### config.mk
export PLATFORM = asap7
export DESIGN_NAME = serial_frame_transmitter_flat
export DESIGN_NICKNAME = d
export VERILOG_FILES = /design/src/rtl/serial_seq_pkg.sv /design/src/rtl/serial_frame_transmitter_if.sv /design/src/rtl/serial_hold_buffer.sv /design/src/rtl/serial_frame_transmitter.sv /design/src/flat_wrapper.sv
export SDC_FILE = /design/constraint.sdc
export NUM_CORES = 1
export LEC_CHECK = 0
export ABC_CLOCK_PERIOD_IN_PS = 210
export CAP_MARGIN = 20
export CORE_MARGIN = 1.5
export CORE_UTILIZATION = 35
export CORNER = TC
export CTS_CLUSTER_SIZE = 25
export DETAILED_ROUTE_END_ITERATION = 12
export DONT_BUFFER_PORTS = 1
export PLACE_DENSITY = 0.65
export SLEW_MARGIN = 10
export SYNTH_ARGS = -nofsm -noshare
export SYNTH_HDL_FRONTEND = slang
export SYNTH_SLANG_ARGS = --single-unit
### constraint.sdc
# times in ps, capacitances in fF
create_clock -name Clock -period 210 [get_ports Clock]
set_clock_uncertainty 5 [all_clocks]
set_input_delay 21 -clock Clock [delete_from_list [all_inputs] [get_ports Clock]]
set_output_delay 21 -clock Clock [all_outputs]
set_load 1 [all_outputs]
### src/rtl/serial_seq_pkg.sv
// serial_seq_pkg: shared state encoding, defaults and helpers for the serial frame link
package serial_seq_pkg;

    typedef enum logic [2:0] {
        TX_IDLE  = 3'b001,
        TX_SHIFT = 3'b010,
        TX_GAP   = 3'b100
    } tx_state_e;

    localparam int DEFAULT_FRAME_BITS = 3;

    function automatic logic all_ones(input logic [31:0] word, input int bits);
        logic r;
        r = 1'b1;
        for (int i = 0; i < bits; i++) r = r & word[i];
        return r;
    endfunction

endpackage

### src/rtl/serial_frame_transmitter_if.sv
// serial_frame_transmitter_if: parallel word valid/ready handshake into the transmitter
interface serial_frame_transmitter_if
    import serial_seq_pkg::*;
#(
    parameter int FRAME_BITS = DEFAULT_FRAME_BITS
);
    logic [FRAME_BITS-1:0] Word_In;
    logic                  Word_Valid;
    logic                  Word_Ready;

    modport master (output Word_In, output Word_Valid, input Word_Ready);
    modport slave  (input Word_In, input Word_Valid, output Word_Ready);
endinterface

### src/rtl/serial_hold_buffer.sv
// serial_hold_buffer: one-entry word register between the handshake and the shifter
module serial_hold_buffer #(
    parameter int W = 3
) (
    input  logic         Clock,
    input  logic         Reset,
    input  logic [W-1:0] word_in,
    input  logic         word_valid,
    output logic         word_ready,
    input  logic         load,
    output logic         hold_full,
    output logic [W-1:0] hold_word
);
    logic         full_q, full_d;
    logic [W-1:0] word_q, word_d;
    logic         accept;

    assign accept     = word_valid && !full_q;
    assign word_ready = !full_q;
    assign hold_full  = full_q;
    assign hold_word  = word_q;

    // load only fires while full, so it can never coincide with an accept
    always_comb begin
        full_d = load ? 1'b0 : accept ? 1'b1 : full_q;
        word_d = accept ? word_in : word_q;
    end

    always_ff @(posedge Clock) begin
        if (Reset) begin
            full_q <= 1'b0;
            word_q <= '0;
        end else begin
            full_q <= full_d;
            word_q <= word_d;
        end
    end
endmodule

### src/rtl/serial_frame_transmitter.sv
// serial_frame_transmitter: shifts handshaked words out MSB-first as framed serial bits
module serial_frame_transmitter
    import serial_seq_pkg::*;
#(
    parameter int   FRAME_BITS = DEFAULT_FRAME_BITS,
    parameter int   GAP_CYCLES = 0,
    parameter logic IDLE_LEVEL = 1'b0
) (
    input  logic Clock,
    input  logic Reset,
    serial_frame_transmitter_if.slave word_if,
    output logic Data_Out,
    output logic Bit_Valid,
    output logic Frame_Start,
    output logic Frame_End,
    output logic All_Ones_Sent,
    output logic Busy
);
    localparam int BW = $clog2(FRAME_BITS);
    localparam int GW = GAP_CYCLES > 1 ? $clog2(GAP_CYCLES) : 1;
    localparam logic [BW-1:0] LAST_IDX = BW'(FRAME_BITS - 1);
    localparam logic [GW-1:0] LAST_GAP = GW'(GAP_CYCLES > 0 ? GAP_CYCLES - 1 : 0);

    tx_state_e             state_q, state_d;
    logic [FRAME_BITS-1:0] shift_q, shift_d, hold_word;
    logic [BW-1:0]         bit_idx_q, bit_idx_d;
    logic [GW-1:0]         gap_q, gap_d;
    logic                  ones_q, ones_d;
    logic                  data_q, data_d;
    logic                  valid_q, valid_d;
    logic                  start_q, start_d;
    logic                  end_q, end_d;
    logic                  aos_q, aos_d;
    logic                  hold_full, load, last_bit;

    serial_hold_buffer #(.W(FRAME_BITS)) u_hold (
        .Clock      (Clock),
        .Reset      (Reset),
        .word_in    (word_if.Word_In),
        .word_valid (word_if.Word_Valid),
        .word_ready (word_if.Word_Ready),
        .load       (load),
        .hold_full  (hold_full),
        .hold_word  (hold_word)
    );

    assign last_bit = state_q == TX_SHIFT && bit_idx_q == LAST_IDX;
    // a held word loads from IDLE, straight after a last bit when contiguous, or on the final gap cycle
    assign load = hold_full && (state_q == TX_IDLE || (last_bit && GAP_CYCLES == 0) ||
                                (state_q == TX_GAP && gap_q == LAST_GAP));

    always_comb begin
        state_d   = state_q;
        shift_d   = shift_q;
        bit_idx_d = bit_idx_q;
        gap_d     = gap_q;
        ones_d    = ones_q;
        data_d    = IDLE_LEVEL;
        valid_d   = 1'b0;
        start_d   = 1'b0;
        end_d     = 1'b0;
        if (load) begin
            state_d   = TX_SHIFT;
            shift_d   = hold_word;
            bit_idx_d = '0;
            ones_d    = all_ones(32'(hold_word), FRAME_BITS);
            data_d    = hold_word[FRAME_BITS-1];
            valid_d   = 1'b1;
            start_d   = 1'b1;
        end else if (state_q == TX_SHIFT && !last_bit) begin
            shift_d   = shift_q << 1;
            bit_idx_d = bit_idx_q + 1'b1;
            data_d    = shift_q[FRAME_BITS-2];
            valid_d   = 1'b1;
            end_d     = bit_idx_q == LAST_IDX - 1'b1;
        end else if (last_bit) begin
            state_d = GAP_CYCLES > 0 ? TX_GAP : TX_IDLE;
            gap_d   = '0;
        end else if (state_q == TX_GAP) begin
            gap_d   = gap_q + 1'b1;
            state_d = gap_q == LAST_GAP ? TX_IDLE : TX_GAP;
        end
        aos_d = end_d && ones_d;
    end

    always_ff @(posedge Clock) begin
        if (Reset) begin
            state_q   <= TX_IDLE;
            shift_q   <= '0;
            bit_idx_q <= '0;
            gap_q     <= '0;
            ones_q    <= 1'b0;
            data_q    <= IDLE_LEVEL;
            valid_q   <= 1'b0;
            start_q   <= 1'b0;
            end_q     <= 1'b0;
            aos_q     <= 1'b0;
        end else begin
            state_q   <= state_d;
            shift_q   <= shift_d;
            bit_idx_q <= bit_idx_d;
            gap_q     <= gap_d;
            ones_q    <= ones_d;
            data_q    <= data_d;
            valid_q   <= valid_d;
            start_q   <= start_d;
            end_q     <= end_d;
            aos_q     <= aos_d;
        end
    end

    assign Data_Out      = data_q;
    assign Bit_Valid     = valid_q;
    assign Frame_Start   = start_q;
    assign Frame_End     = end_q;
    assign All_Ones_Sent = aos_q;
    assign Busy          = state_q != TX_IDLE || hold_full;
endmodule

### src/flat_wrapper.sv
// flat-port wrapper written by rule: the top's interface ports become plain ports
module serial_frame_transmitter_flat import serial_seq_pkg::*;
#(
    parameter int   FRAME_BITS = DEFAULT_FRAME_BITS,
    parameter int   GAP_CYCLES = 0,
    parameter logic IDLE_LEVEL = 1'b0
)
  (Clock, Reset, Data_Out, Bit_Valid, Frame_Start, Frame_End, All_Ones_Sent, Busy, word_if_Word_In, word_if_Word_Valid, word_if_Word_Ready);
  serial_frame_transmitter_if #(.FRAME_BITS(FRAME_BITS)) word_if_i ();
  input  logic Clock;
  input  logic Reset;
  output logic Data_Out;
  output logic Bit_Valid;
  output logic Frame_Start;
  output logic Frame_End;
  output logic All_Ones_Sent;
  output logic Busy;
  input wire logic [$bits(word_if_i.Word_In)-1:0] word_if_Word_In;
  input wire logic [$bits(word_if_i.Word_Valid)-1:0] word_if_Word_Valid;
  output wire logic [$bits(word_if_i.Word_Ready)-1:0] word_if_Word_Ready;
  assign word_if_i.Word_In = word_if_Word_In;
  assign word_if_i.Word_Valid = word_if_Word_Valid;
  assign word_if_Word_Ready = word_if_i.Word_Ready;
  serial_frame_transmitter #(.FRAME_BITS(FRAME_BITS), .GAP_CYCLES(GAP_CYCLES), .IDLE_LEVEL(IDLE_LEVEL)) u_core (.Clock(Clock), .Reset(Reset), .word_if(word_if_i), .Data_Out(Data_Out), .Bit_Valid(Bit_Valid), .Frame_Start(Frame_Start), .Frame_End(Frame_End), .All_Ones_Sent(All_Ones_Sent), .Busy(Busy));
endmodule
==> implementation parameters, run 1 <==
Parameter                              Value

Floorplan
  Width of the die    slightly below 9 um
  Floorplan row count    20
  Placeable core area    30.91 um2
  Die height    between 8 and 9 um
  Die ar.    approximately 76 um2
  Initial Util    37.26%
  Number of top-level pins    13

Clock network
  Clock Sink Count    18
  Worst-case clock buffer depth    2
  Post-CTS resize count    0
  Htree depth    1
  Source-to-sink clock delay at the later pin of the worst-skew pair    approximately 45 ps
  Clock slew at the register clock pins of the worst setup and hold paths    about 33 ps
  Root cell of the clock tree    BUFx2_ASAP7_75t_R
  Cts bufs inserted    3
  # hold bufs at CTS    13
  Clock tree from TritonCTS    done

STA
  Final setup TNS    -169.1 ps
  Worst hold margin    -30.13 ps
  Slew Limit Headroom    about 83%
  PnR worst setup slack    -22.88 ps
  Worst slew pin tran    around 53 ps
  Setup-failing EPs final    14
  Final count of hold timing violations    9
  Ratio of final minimum period to clock period    110.9%
  Highest clock rate    around 4300 MHz
  Pins Over Slew Limit    0
  Min Tclk post-route    232.9 ps
  Unrepaired setup endpoints after global routing    true

Cells and area
  Layout-stage area growth over the synthesis result    40.51%
  Number of antenna diodes    0
  Most common cell after layout, fill and taps aside    BUFx3_ASAP7_75t_R
  Share of layout cells above drive strength 1    between 50% and 60%
  Post-route core utilization    52.36%
  Nets    134
  Non-filler cells, final    ~170
  Top library cells by usage in the layout, fill and taps aside    BUFx3_ASAP7_75t_R, DFFHQNx1_ASAP7_75t_R, INVx1_ASAP7_75t_R, BUFx2_ASAP7_75t_R, NAND2x1_ASAP7_75t_R

Route
  M2 WL    around 88 um
  WL final    roughly 230 um
  Routed length per placed instance    approximately 1.4 um
  Drt drc    0
  DR WL M4    about 22 um
  Antenna Violating Nets Remaining    0
  Ratio of routed vias to standard cells    approximately 5.4
  First-pass DRT Iterations    4
  M3 layer wire length in the routed design    roughly 110 um
  Initial DRC Count    26
  DR vias    905

Worst setup path
  Critical path start-end classification    flop to flop
  Master of the slowest instance on the critical path    DFFHQNx1_ASAP7_75t_R
  Max stage delay on crit path    between 70 and 80 ps
  Critical Path Fanout Max    7
  Reg2Reg Launch Point    u_core.state_q[2]
  Critical Path RT    between 200 and 300 ps
  Endpoint kind of the worst setup timing path    flop
  Source of the critical timing path    u_core.state_q[2]
  R2r setup slk    -23 ps
  Critical path endpoint    u_core.bit_idx_q[0]
  Number of gates on the worst path with buffers counted    5
  Worst-case reg-to-reg path depth    5
  Worst EP arrival    around 270 ps
  End of the worst register-to-register path    u_core.bit_idx_q[0]
  Largest delay contributor family on the critical path    compound AO/OA/AOI/OAI gates
  Cells traversed along the worst timing path    INVx1 > AND4x2 > OA31x2 > NOR2x2 > OA211x2
  Critical path buffers and inverters    1
  Critical Path Start Type    flop

Yosys
  Combined area of all synthesized cells    11.52 um2
  Seq/Total Area, Yosys    a little under half
  Mean Syn Cell Area    around 0.13 um2
  Synth unique cells    25
  Synth async-reset ratio    0%
  Nets in the synthesized netlist    92
  Count of state elements after synthesis    18
  Yosys Warn Count    1
  Top flip-flop cell by instance count after synthesis    DFFHQNx1_ASAP7_75t_R
  Number of instances in the synthesized netlist    between 80 and 90

Place
  Placed Cells incl. Taps    141
  GPL Wtd Cong    0.4966
  Dpl hpwl    approximately 160 um
  Setup Slack @ Placement    -23.18 ps
  Port buffer count    0

Global routing
  Wire length of the first global-routing pass    between 300 and 400 um
  Aggregate global routing overflow    0
  Vias in the first global route    ~900
  Most used routing layer in global routing    M3
  GRT M3 Usage    approximately 8.3%
  Routing usage on M2    approximately 7.2%
  Maximum number of pins on one net before global-route repair    12
  M4 global-route usage    approximately 1.7%
  Overall Global Routing Usage    roughly 3.8%

Power
  VDD IR-drop max    about 5600 uV
  Cell Pwr Density    13190 nW/um2
  Static leakage power    between 15 and 20 nW

Flow run
  MaxCap Viol Count    0

Outcome
  Failing checks    hold timing, setup timing
  Result of the run    finished, violations left

Hold path
  Class of the tightest hold or removal check    input port to flop
## area by class of cell
type / instances / area [um2]
well taps: 40 / 1.166
flip-flops and latches: 18 / 5.249
repair buffers: 38 / 3.135
inverters: 19 / 0.9185
multi-input cells: 48 / 5.380
fillers: 168 / 14.73
clock buffers: 4 / 0.3353
## report_power, final
group / internal [mW] / switching [mW]
registers: 0.108 / 0.00390
clock network: 0.0235 / 0.0334
logic: 0.0254 / 0.0193
## repair_timing
| item | in CTS | in global routing |
|---|---|---|
| pin swaps | 4 | 9 |
| endpoints found under the hold margin | 18 | 9 |
| setup endpoints to repair | 13 | 15 |
| setup buffers | 6 | 3 |
## Yosys cell counts, types with 2 or more instances
master / number / share of area, %
AND3x1_ASAP7_75t_R: 4 / 3.0
AND4x2_ASAP7_75t_R: 3 / 3.0
AO21x1_ASAP7_75t_R: 4 / 3.0
AO32x1_ASAP7_75t_R: 4 / 4.1
DFFHQNx1_ASAP7_75t_R: 18 / 46
INVx1_ASAP7_75t_R: 17 / 6.5
NAND2x1_ASAP7_75t_R: 7 / 5.3
NOR2x1_ASAP7_75t_R: 2 / 1.5
OA211x2_ASAP7_75t_R: 4 / 4.1
OA21x2_ASAP7_75t_R: 4 / 3.5
OAI21x1_ASAP7_75t_R: 2 / 2.0
OR3x1_ASAP7_75t_R: 4 / 3.0
## kinds of logic after synthesis
logic type             share of synthesized area (%)
flip-flops                                     45.57
AND/OR/NAND/NOR                                24.30
buffers and inverters                          8.734
AO/OA/AOI/OAI                                  21.39
## through the flow
step	hold WS (ps)	power (mW)	area [um2]
after global placement	14.79	0.1526	14.11
after detailed placement	14.96	0.1528	14.11
after CTS	-30.51	0.2114	15.92
final	-30.13	0.2135	16.18
after floorplan	26.84	0.1411	11.66
after global routing	-32.18	0.2189	16.18
## registers in the layout, indices dropped and copies added, names as in the netlist
name                     flops
u_core.u_hold.hold_word      3
u_core.All_Ones_Sent         1
u_core.shift_q               2
u_core.Frame_Start           1
u_core.u_hold.hold_full      1
u_core.ones_q                1
u_core.bit_idx_q             2
u_core.Data_Out              1
u_core.Bit_Valid             1
u_core.Frame_End             1
u_core.gap_q                 1
u_core.state_q               3
## metal layers
metal | vias to the layer above | part of all wire, %
M5 | 0 | 2.2
M7 | - | 0
M3 | 59 | 49
M1 | 380 | -
M6 | 0 | 0
M2 | 461 | 38
M4 | 5 | 9.5
## worst min-delay path by stage
stage | from | to | slack [ps] | cells after the start
floorplan | word_if_Word_Valid | u_core.u_hold.hold_full | 27 | 1
detailed placement | Reset | u_core.state_q[2] | 15 | 1
finish | Reset | u_core.state_q[0] | -30 | 1
global route | Reset | u_core.state_q[0] | -32 | 1
global placement | Reset | u_core.state_q[2] | 15 | 1
CTS | Reset | u_core.state_q[0] | -31 | 1
## worst register-to-register path, stage by stage (launching register included)
cell and delay (ps):
DFFHQNx1_ASAP7_75t_R 73, INVx1_ASAP7_75t_R 21, AND4x2_ASAP7_75t_R 42, OA31x2_ASAP7_75t_R 41
NOR2x2_ASAP7_75t_R 16, OA211x2_ASAP7_75t_R 37
Power figures use the tool's default switching activity.
==> run 2: changes to the inputs <==
--- a/config.mk
+++ b/config.mk
@@ -5,7 +5,7 @@
 export SDC_FILE = /design/constraint.sdc
 export NUM_CORES = 1
 export LEC_CHECK = 0
-export ABC_CLOCK_PERIOD_IN_PS = 210
+export ABC_CLOCK_PERIOD_IN_PS = 240
 export CAP_MARGIN = 20
 export CORE_MARGIN = 1.5
 export CORE_UTILIZATION = 35
@@ -13,7 +13,7 @@
 export CTS_CLUSTER_SIZE = 25
 export DETAILED_ROUTE_END_ITERATION = 12
 export DONT_BUFFER_PORTS = 1
-export PLACE_DENSITY = 0.65
+export PLACE_DENSITY = 0.63
 export SLEW_MARGIN = 10
 export SYNTH_ARGS = -nofsm -noshare
 export SYNTH_HDL_FRONTEND = slang
==> constraint.sdc (replaced) <==
# times in ps, capacitances in fF
create_clock -name Clock -period 240 [get_ports Clock]
set_clock_uncertainty 5 [all_clocks]
set_input_delay 24 -clock Clock [delete_from_list [all_inputs] [get_ports Clock]]
set_output_delay 24 -clock Clock [all_outputs]
set_load 0.5 [all_outputs]
==> run 2 against run 1 <==
The run ends with setup timing unresolved. Non-clock buffer count down 14. Clock power down 31%. Cell area down 8.8%. Sequential cell count unchanged. First-iteration DRC count down 81%. Sequential share of layout area up 3.1 points. Critical endpoint unchanged. Largest cell class unchanged.
==> implementation parameters, run 2 (synthesis results as in run 1) <==
Parameter                              Value

Floorplan
  Width of the die    8.736 um (unchanged)
  Die ar.    76.32 um2 (unchanged)
  Placeable core area    30.91 um2 (unchanged)
  Die height    8.736 um (unchanged)
  Initial Util    37.26% (unchanged)
  Number of top-level pins    13 (unchanged)
  Floorplan row count    20 (unchanged)

Power
  Switching Fraction    26.79% (+0.25 points)
  Cell Pwr Density    11290 nW/um2 (-14%)
  Combinational share of power    17.6% (-3.4 points)
  Internal cell power    0.1219 mW (-22%)
  Part of the total power dissipated in sequential elements    58.9% (+6.5 points)
  Sum of internal, switching and leakage power    0.1665 mW (-22%)
  Static leakage power    13.37 nW (-16%)
  Share of power burned in the clock network    23.5% (-3.1 points)
  Sw Pwr    0.04460 mW (-21%)
  VDD IR-drop max    4057 uV (-27%)

Flow run
  MaxCap Viol Count    0 (unchanged)

Global routing
  Aggregate global routing overflow    0 (unchanged)
  Wire length of the first global-routing pass    327 um (-13%)
  Overall Global Routing Usage    3.353% (-0.44 points)
  Vias in the first global route    784 (-14%)
  Maximum number of pins on one net before global-route repair    12 (unchanged)

Route
  M3 layer wire length in the routed design    95 um (-17%)
  DR WL M4    23 um (+4.5%)
  DR vias    828 (-8.5%)
  First-pass DRT Iterations    2 (-2)
  Initial DRC Count    5 (-81%)
  Antenna Violating Nets Remaining    0 (unchanged)
  Routed length per placed instance    1.355 um (-2.0%)
  WL final    206 um (-11%)
  Ratio of routed vias to standard cells    5.447 (+0.52%)
  Drt drc    0 (unchanged)
  M2 WL    82 um (-6.8%)

Clock network
  Source-to-sink clock delay at the later pin of the worst-skew pair    45 ps (about the same)
  Clock Sink Count    18 (unchanged)
  Clock tree from TritonCTS    done
  Cts bufs inserted    3 (unchanged)
  Root cell of the clock tree    BUFx2_ASAP7_75t_R
  Worst-case clock buffer depth    2 (unchanged)
  Htree depth    1 (unchanged)
  Clock slew at the register clock pins of the worst setup and hold paths    31 ps (about the same)

Worst setup path
  Endpoint kind of the worst setup timing path    flop
  Critical Path Start Type    flop
  Critical path start-end classification    flop to flop
  Max stage delay on crit path    71 ps (-2 ps)
  Critical path buffers and inverters    1 (unchanged)
  Cells traversed along the worst timing path    INVx1 > AND4x2 > OA31x2 > NOR2x2 > OA211x2
  Critical Path Fanout Max    7 (unchanged)
  Master of the slowest instance on the critical path    DFFHQNx1_ASAP7_75t_R
  Worst EP arrival    277 ps (+2 ps)
  Largest delay contributor family on the critical path    compound AO/OA/AOI/OAI gates
  R2r setup slk    -0.9 ps (+22 ps)
  Critical Path RT    276 ps (+24 ps)

Place
  Dpl hpwl    151.8 um (-6.1%)
  Setup Slack @ Placement    -0.8475 ps (+22.33 ps)
  Port buffer count    0 (unchanged)
  GPL Wtd Cong    0.5279 (+6.3%)

STA
  Pins Over Slew Limit    0 (unchanged)
  PnR worst setup slack    -0.8539 ps (+22.03 ps)
  Slew Limit Headroom    81.77% (-1.6 points)
  Worst hold margin    4.764 ps (+34.90 ps)
  Ratio of final minimum period to clock period    100.4% (-11 points)
  Setup-failing EPs final    1 (-13)
  Worst slew pin tran    58.34 ps (+5.114 ps)
  Unrepaired setup endpoints after global routing    true
  Highest clock rate    4152 MHz (-3.3%)
  Min Tclk post-route    240.9 ps (+7.974 ps)
  Final count of hold timing violations    0 (-9)

Hold path
  Class of the tightest hold or removal check    input port to flop

Cells and area
  Most common cell after layout, fill and taps aside    DFFHQNx1_ASAP7_75t_R
  Share of layout cells above drive strength 1    42.86% (-7.5 points)
  Layout-stage area growth over the synthesis result    28.10%
  Top library cells by usage in the layout, fill and taps aside    DFFHQNx1_ASAP7_75t_R, INVx1_ASAP7_75t_R, BUFx3_ASAP7_75t_R
  Nets    120 (-10%)
  Number of antenna diodes    0 (unchanged)

Outcome
  Result of the run    finished, violations left
  Failing checks    setup timing
[run 2: area by class of cell]
class | instances | area (um2)
clock buffers | 3 | 0.2187
fillers | 151 | 16.15
inverters | 19 | 0.8894
multi-input cells | 48 | 5.278
flip-flops and latches | 18 | 5.249
well taps | 40 | 1.166
repair buffers | 24 | 1.954
[run 2: final timing paths]
| check | start | endpoint | depth (start not counted) |
|---|---|---|---|
| setup reg to reg | u_core.state_q[2] | u_core.bit_idx_q[0] | 5 |
| hold / removal | word_if_Word_Valid | u_core.u_hold.hold_word[1] | 2 |
| setup / recovery | u_core.state_q[2] | u_core.bit_idx_q[0] | 5 |
| hold reg to reg | u_core.shift_q[0] | u_core.shift_q[0] | 2 |
[run 2: power groups by stage]
stage | combinational, mW | sequential [mW] | clock (mW)
after detailed placement | 0.0243 | 0.102 | 0
final | 0.0293 | 0.0981 | 0.0391
after floorplan | 0.0196 | 0.103 | 0
after CTS | 0.0283 | 0.0981 | 0.0396
after global placement | 0.0242 | 0.102 | 0
after global routing | 0.0310 | 0.0983 | 0.0417
[run 2: repair_timing]
item | CTS | global route
hold buffers | 6 | 4
setup buffers | 4 | 3
pin swaps | 0 | 2
gates resized for setup | 0 | 1
setup endpoints to repair | 1 | 3
endpoints found under the hold margin | 14 | 4
[run 2: per-layer routing]
layer  up-vias  part of all wire, %  global-route usage [%]
M4           5                   11                   1.755
M5           0                  2.9                   1.586
M6           0                    0                       0
M7           -                    0                       0
M3          45                   46                   6.751
M1         351                    -                       -
M2         427                   40                   6.380
[run 2: worst reg2reg max path, delay by kind of cell (launching register included)]
| family | cells | stage delay, ps |
|---|---|---|
| DFF | 1 | 71 |
| buffers and inverters | 1 | 20 |
| and+or+nand+nor | 2 | 58 |
| AOI/OAI and AO/OA | 2 | 82 |
[run 2: stage by stage]
step / cell area [um2] / utilization, % / TNS, ps / cells
after floorplan: 11.52 / - / 0 / 86
after global placement: 13.18 / 42.64 / 0 / 132
after detailed placement: 13.18 / 42.64 / -0.8475 / 132
after CTS: 14.19 / 45.90 / 0 / 145
after global routing: 14.76 / 47.74 / -3.917 / 152
final: 14.76 / 47.74 / -0.8539 / 152
==> run 3: changes to the inputs <==
--- a/config.mk
+++ b/config.mk
@@ -8,12 +8,13 @@
 export ABC_CLOCK_PERIOD_IN_PS = 240
 export CAP_MARGIN = 20
 export CORE_MARGIN = 1.5
-export CORE_UTILIZATION = 35
+export CORE_UTILIZATION = 46
 export CORNER = TC
 export CTS_CLUSTER_SIZE = 25
 export DETAILED_ROUTE_END_ITERATION = 12
 export DONT_BUFFER_PORTS = 1
-export PLACE_DENSITY = 0.63
+export GPL_ROUTABILITY_DRIVEN = 0
+export PLACE_DENSITY = 0.75
 export SLEW_MARGIN = 10
 export SYNTH_ARGS = -nofsm -noshare
 export SYNTH_HDL_FRONTEND = slang
==> run 3 against run 2 <==
Critical endpoint unchanged. Sequential power about the same. Register-to-register slack improved by 3 ps. Critical path depth unchanged. Count of clock-buffer cells in the layout increased by 1. Fmax increased by 1.4%. Via count decreased by 2.9%. Sequential share of layout area increased by 0.53 points. Global-route usage increased by 0.62 points. The run now ends clean. Cell area decreased by 1.2%. First-iteration DRC count increased to 3.4 times the previous value. Total power increased by 6.0%. Largest cell class is now registers. Die area decreased by 16%. Highest routed layer unchanged.
==> implementation parameters, run 3 (synthesis results as in run 1) <==
Parameter                              Value

Outcome
  Result of the run    finished, final reports clean

Worst setup path
  Critical path start-end classification    flop to flop
  Source of the critical timing path    u_core.state_q[2]
  R2r setup slk    3 ps (+3 ps)
  Critical path endpoint    u_core.bit_idx_q[0]
  Critical Path RT    281 ps (+4 ps)
  Endpoint kind of the worst setup timing path    flop
  Worst EP arrival    278 ps (about the same)
  Critical Path Start Type    flop
  Worst-case reg-to-reg path depth    5 (unchanged)
  Critical Path Fanout Max    7 (unchanged)
  Reg2Reg Launch Point    u_core.state_q[2]
  End of the worst register-to-register path    u_core.bit_idx_q[0]

Cells and area
  Layout-stage area growth over the synthesis result    26.58%
  Post-route core utilization    60.39% (+13 points)
  Top library cells by usage in the layout, fill and taps aside    DFFHQNx1_ASAP7_75t_R, INVx1_ASAP7_75t_R, BUFx2_ASAP7_75t_R
  Share of layout cells above drive strength 1    43.24% (+0.39 points)
  Nets    118 (-1.7%)
  Most common cell after layout, fill and taps aside    DFFHQNx1_ASAP7_75t_R
  Number of antenna diodes    0 (unchanged)
  Fin area    14.58 um2 (-1.2%)

Power
  Share of power burned in the clock network    27.1% (+3.6 points)
  Static leakage power    13.06 nW (-2.4%)
  VDD IR-drop max    4886 uV (+20%)
  Cell Pwr Density    12100 nW/um2 (+7.2%)
  Sw Pwr    0.04597 mW (+3.1%)
  Combinational share of power    17.2% (-0.4 points)
  Internal cell power    0.1304 mW (+7.0%)
  Part of the total power dissipated in sequential elements    55.8% (-3.1 points)
  Switching Fraction    26.06% (-0.73 points)

Global routing
  Overall Global Routing Usage    3.971% (+0.62 points)
  Aggregate global routing overflow    0 (unchanged)
  Vias in the first global route    809 (+3.2%)
  Wire length of the first global-routing pass    340 um (+4.0%)
  Maximum number of pins on one net before global-route repair    11 (-1)

STA
  Setup-failing EPs final    0 (-1)
  Final count of hold timing violations    0 (unchanged)
  Min Tclk post-route    237.4 ps (-3.415 ps)
  Pins Over Slew Limit    0 (unchanged)
  Highest clock rate    4212 MHz (+1.4%)
  Ratio of final minimum period to clock period    98.93% (-1.4 points)
  Final setup TNS    0 ps (+0.8539 ps)
  Worst slew pin tran    54.54 ps (-3.804 ps)
  Unrepaired setup endpoints after global routing    true
  Slew Limit Headroom    82.96% (+1.2 points)

Clock network
  Clock Sink Count    18 (unchanged)
  Source-to-sink clock delay at the later pin of the worst-skew pair    45 ps (about the same)
  Htree depth    1 (unchanged)
  Worst-case clock buffer depth    2 (unchanged)
  Clock slew at the register clock pins of the worst setup and hold paths    32 ps (about the same)
  Clock tree from TritonCTS    done
  Cts bufs inserted    3 (unchanged)
  Root cell of the clock tree    BUFx2_ASAP7_75t_R

Route
  Ratio of routed vias to standard cells    5.469 (+0.40%)
  Routed length per placed instance    1.401 um (+3.4%)
  Antenna Violating Nets Remaining    0 (unchanged)
  First-pass DRT Iterations    3 (+1)
  Drt drc    0 (unchanged)
  WL final    206 um (unchanged)
  DR vias    804 (-2.9%)
  Initial DRC Count    17 (+12)

Floorplan
  Die height    8.003 um (-8.4%)
  Placeable core area    24.14 um2 (-22%)
  Floorplan row count    18 (-10%)
  Width of the die    8.003 um (-8.4%)
  Die ar.    64.05 um2 (-16%)
  Initial Util    47.71% (+10 points)
  Number of top-level pins    13 (unchanged)

Place
  Port buffer count    0 (unchanged)
  Dpl hpwl    141.1 um (-7.0%)
  Placed inst area    12.89 um2 (-2.2%)

Hold path
  Class of the tightest hold or removal check    input port to flop

Flow run
  MaxCap Viol Count    0 (unchanged)
-- run 3: final cells by class --
type	instances	area, um2
Multi-Input combinational cell	48	5.263
Sequential cell	18	5.263
Inverter	19	0.9040
Tap cell	36	1.050
Clock buffer	4	0.3353
Timing Repair Buffer	22	1.764
Fill cell	112	9.564
-- run 3: worst max-delay path, cell delays in order, from the launching register on --
cell	delay, ps
DFFHQNx1_ASAP7_75t_R	71
INVx1_ASAP7_75t_R	24
AND4x2_ASAP7_75t_R	43
OA31x2_ASAP7_75t_R	41
NOR2x2_ASAP7_75t_R	16
OA211x2_ASAP7_75t_R	38
-- run 3: how the worst min path moves through the flow --
stage	startpoint	endpoint	slack (ps)	cells after the start
floorplan	word_if_Word_Valid	u_core.u_hold.hold_full	30	1
global placement	Reset	u_core.state_q[2]	18	1
detailed placement	Reset	u_core.state_q[2]	18	1
CTS	word_if_Word_In[1]	u_core.u_hold.hold_word[1]	0.5	2
global route	Reset	u_core.state_q[0]	5	2
finish	word_if_Word_Valid	u_core.u_hold.hold_word[1]	5	2
-- run 3: power groups by stage --
stage	sequential, mW	combinational, mW	clock [mW]
after floorplan	0.103	0.0196	0
after global placement	0.102	0.0231	0
after detailed placement	0.103	0.0234	0
after CTS	0.0987	0.0259	0.0484
after global routing	0.0986	0.0320	0.0512
final	0.0984	0.0303	0.0478
-- run 3: repair_timing --
item	4_1_cts	5_1_grt
hold buffers	9	3
endpoints found under the hold margin	17	3
setup endpoints to repair	3	4
gates resized for setup	0	3
pin swaps	0	2
setup buffers	1	4
-- run 3: metrics by stage --
step | hold slack, ps | instances | setup WS, ps | total power [mW]
global route | 4.694 | 147 | -4.047 | 0.1818
floorplan | 29.84 | 86 | 8.262 | 0.1225
detailed placement | 17.93 | 126 | 0.1960 | 0.1259
CTS | 0.5106 | 140 | 0.01105 | 0.1731
global placement | 17.66 | 126 | 4.450 | 0.1256
finish | 4.874 | 147 | 2.561 | 0.1764
-- run 3: per-layer routing --
layer,global-route usage (%),up-vias,wire length [um]
M7,0,-,0
M6,0,0,0
M5,2.142,0,7
M4,1.674,8,17
M3,8.302,33,109
M2,7.206,415,71
M1,-,348,-
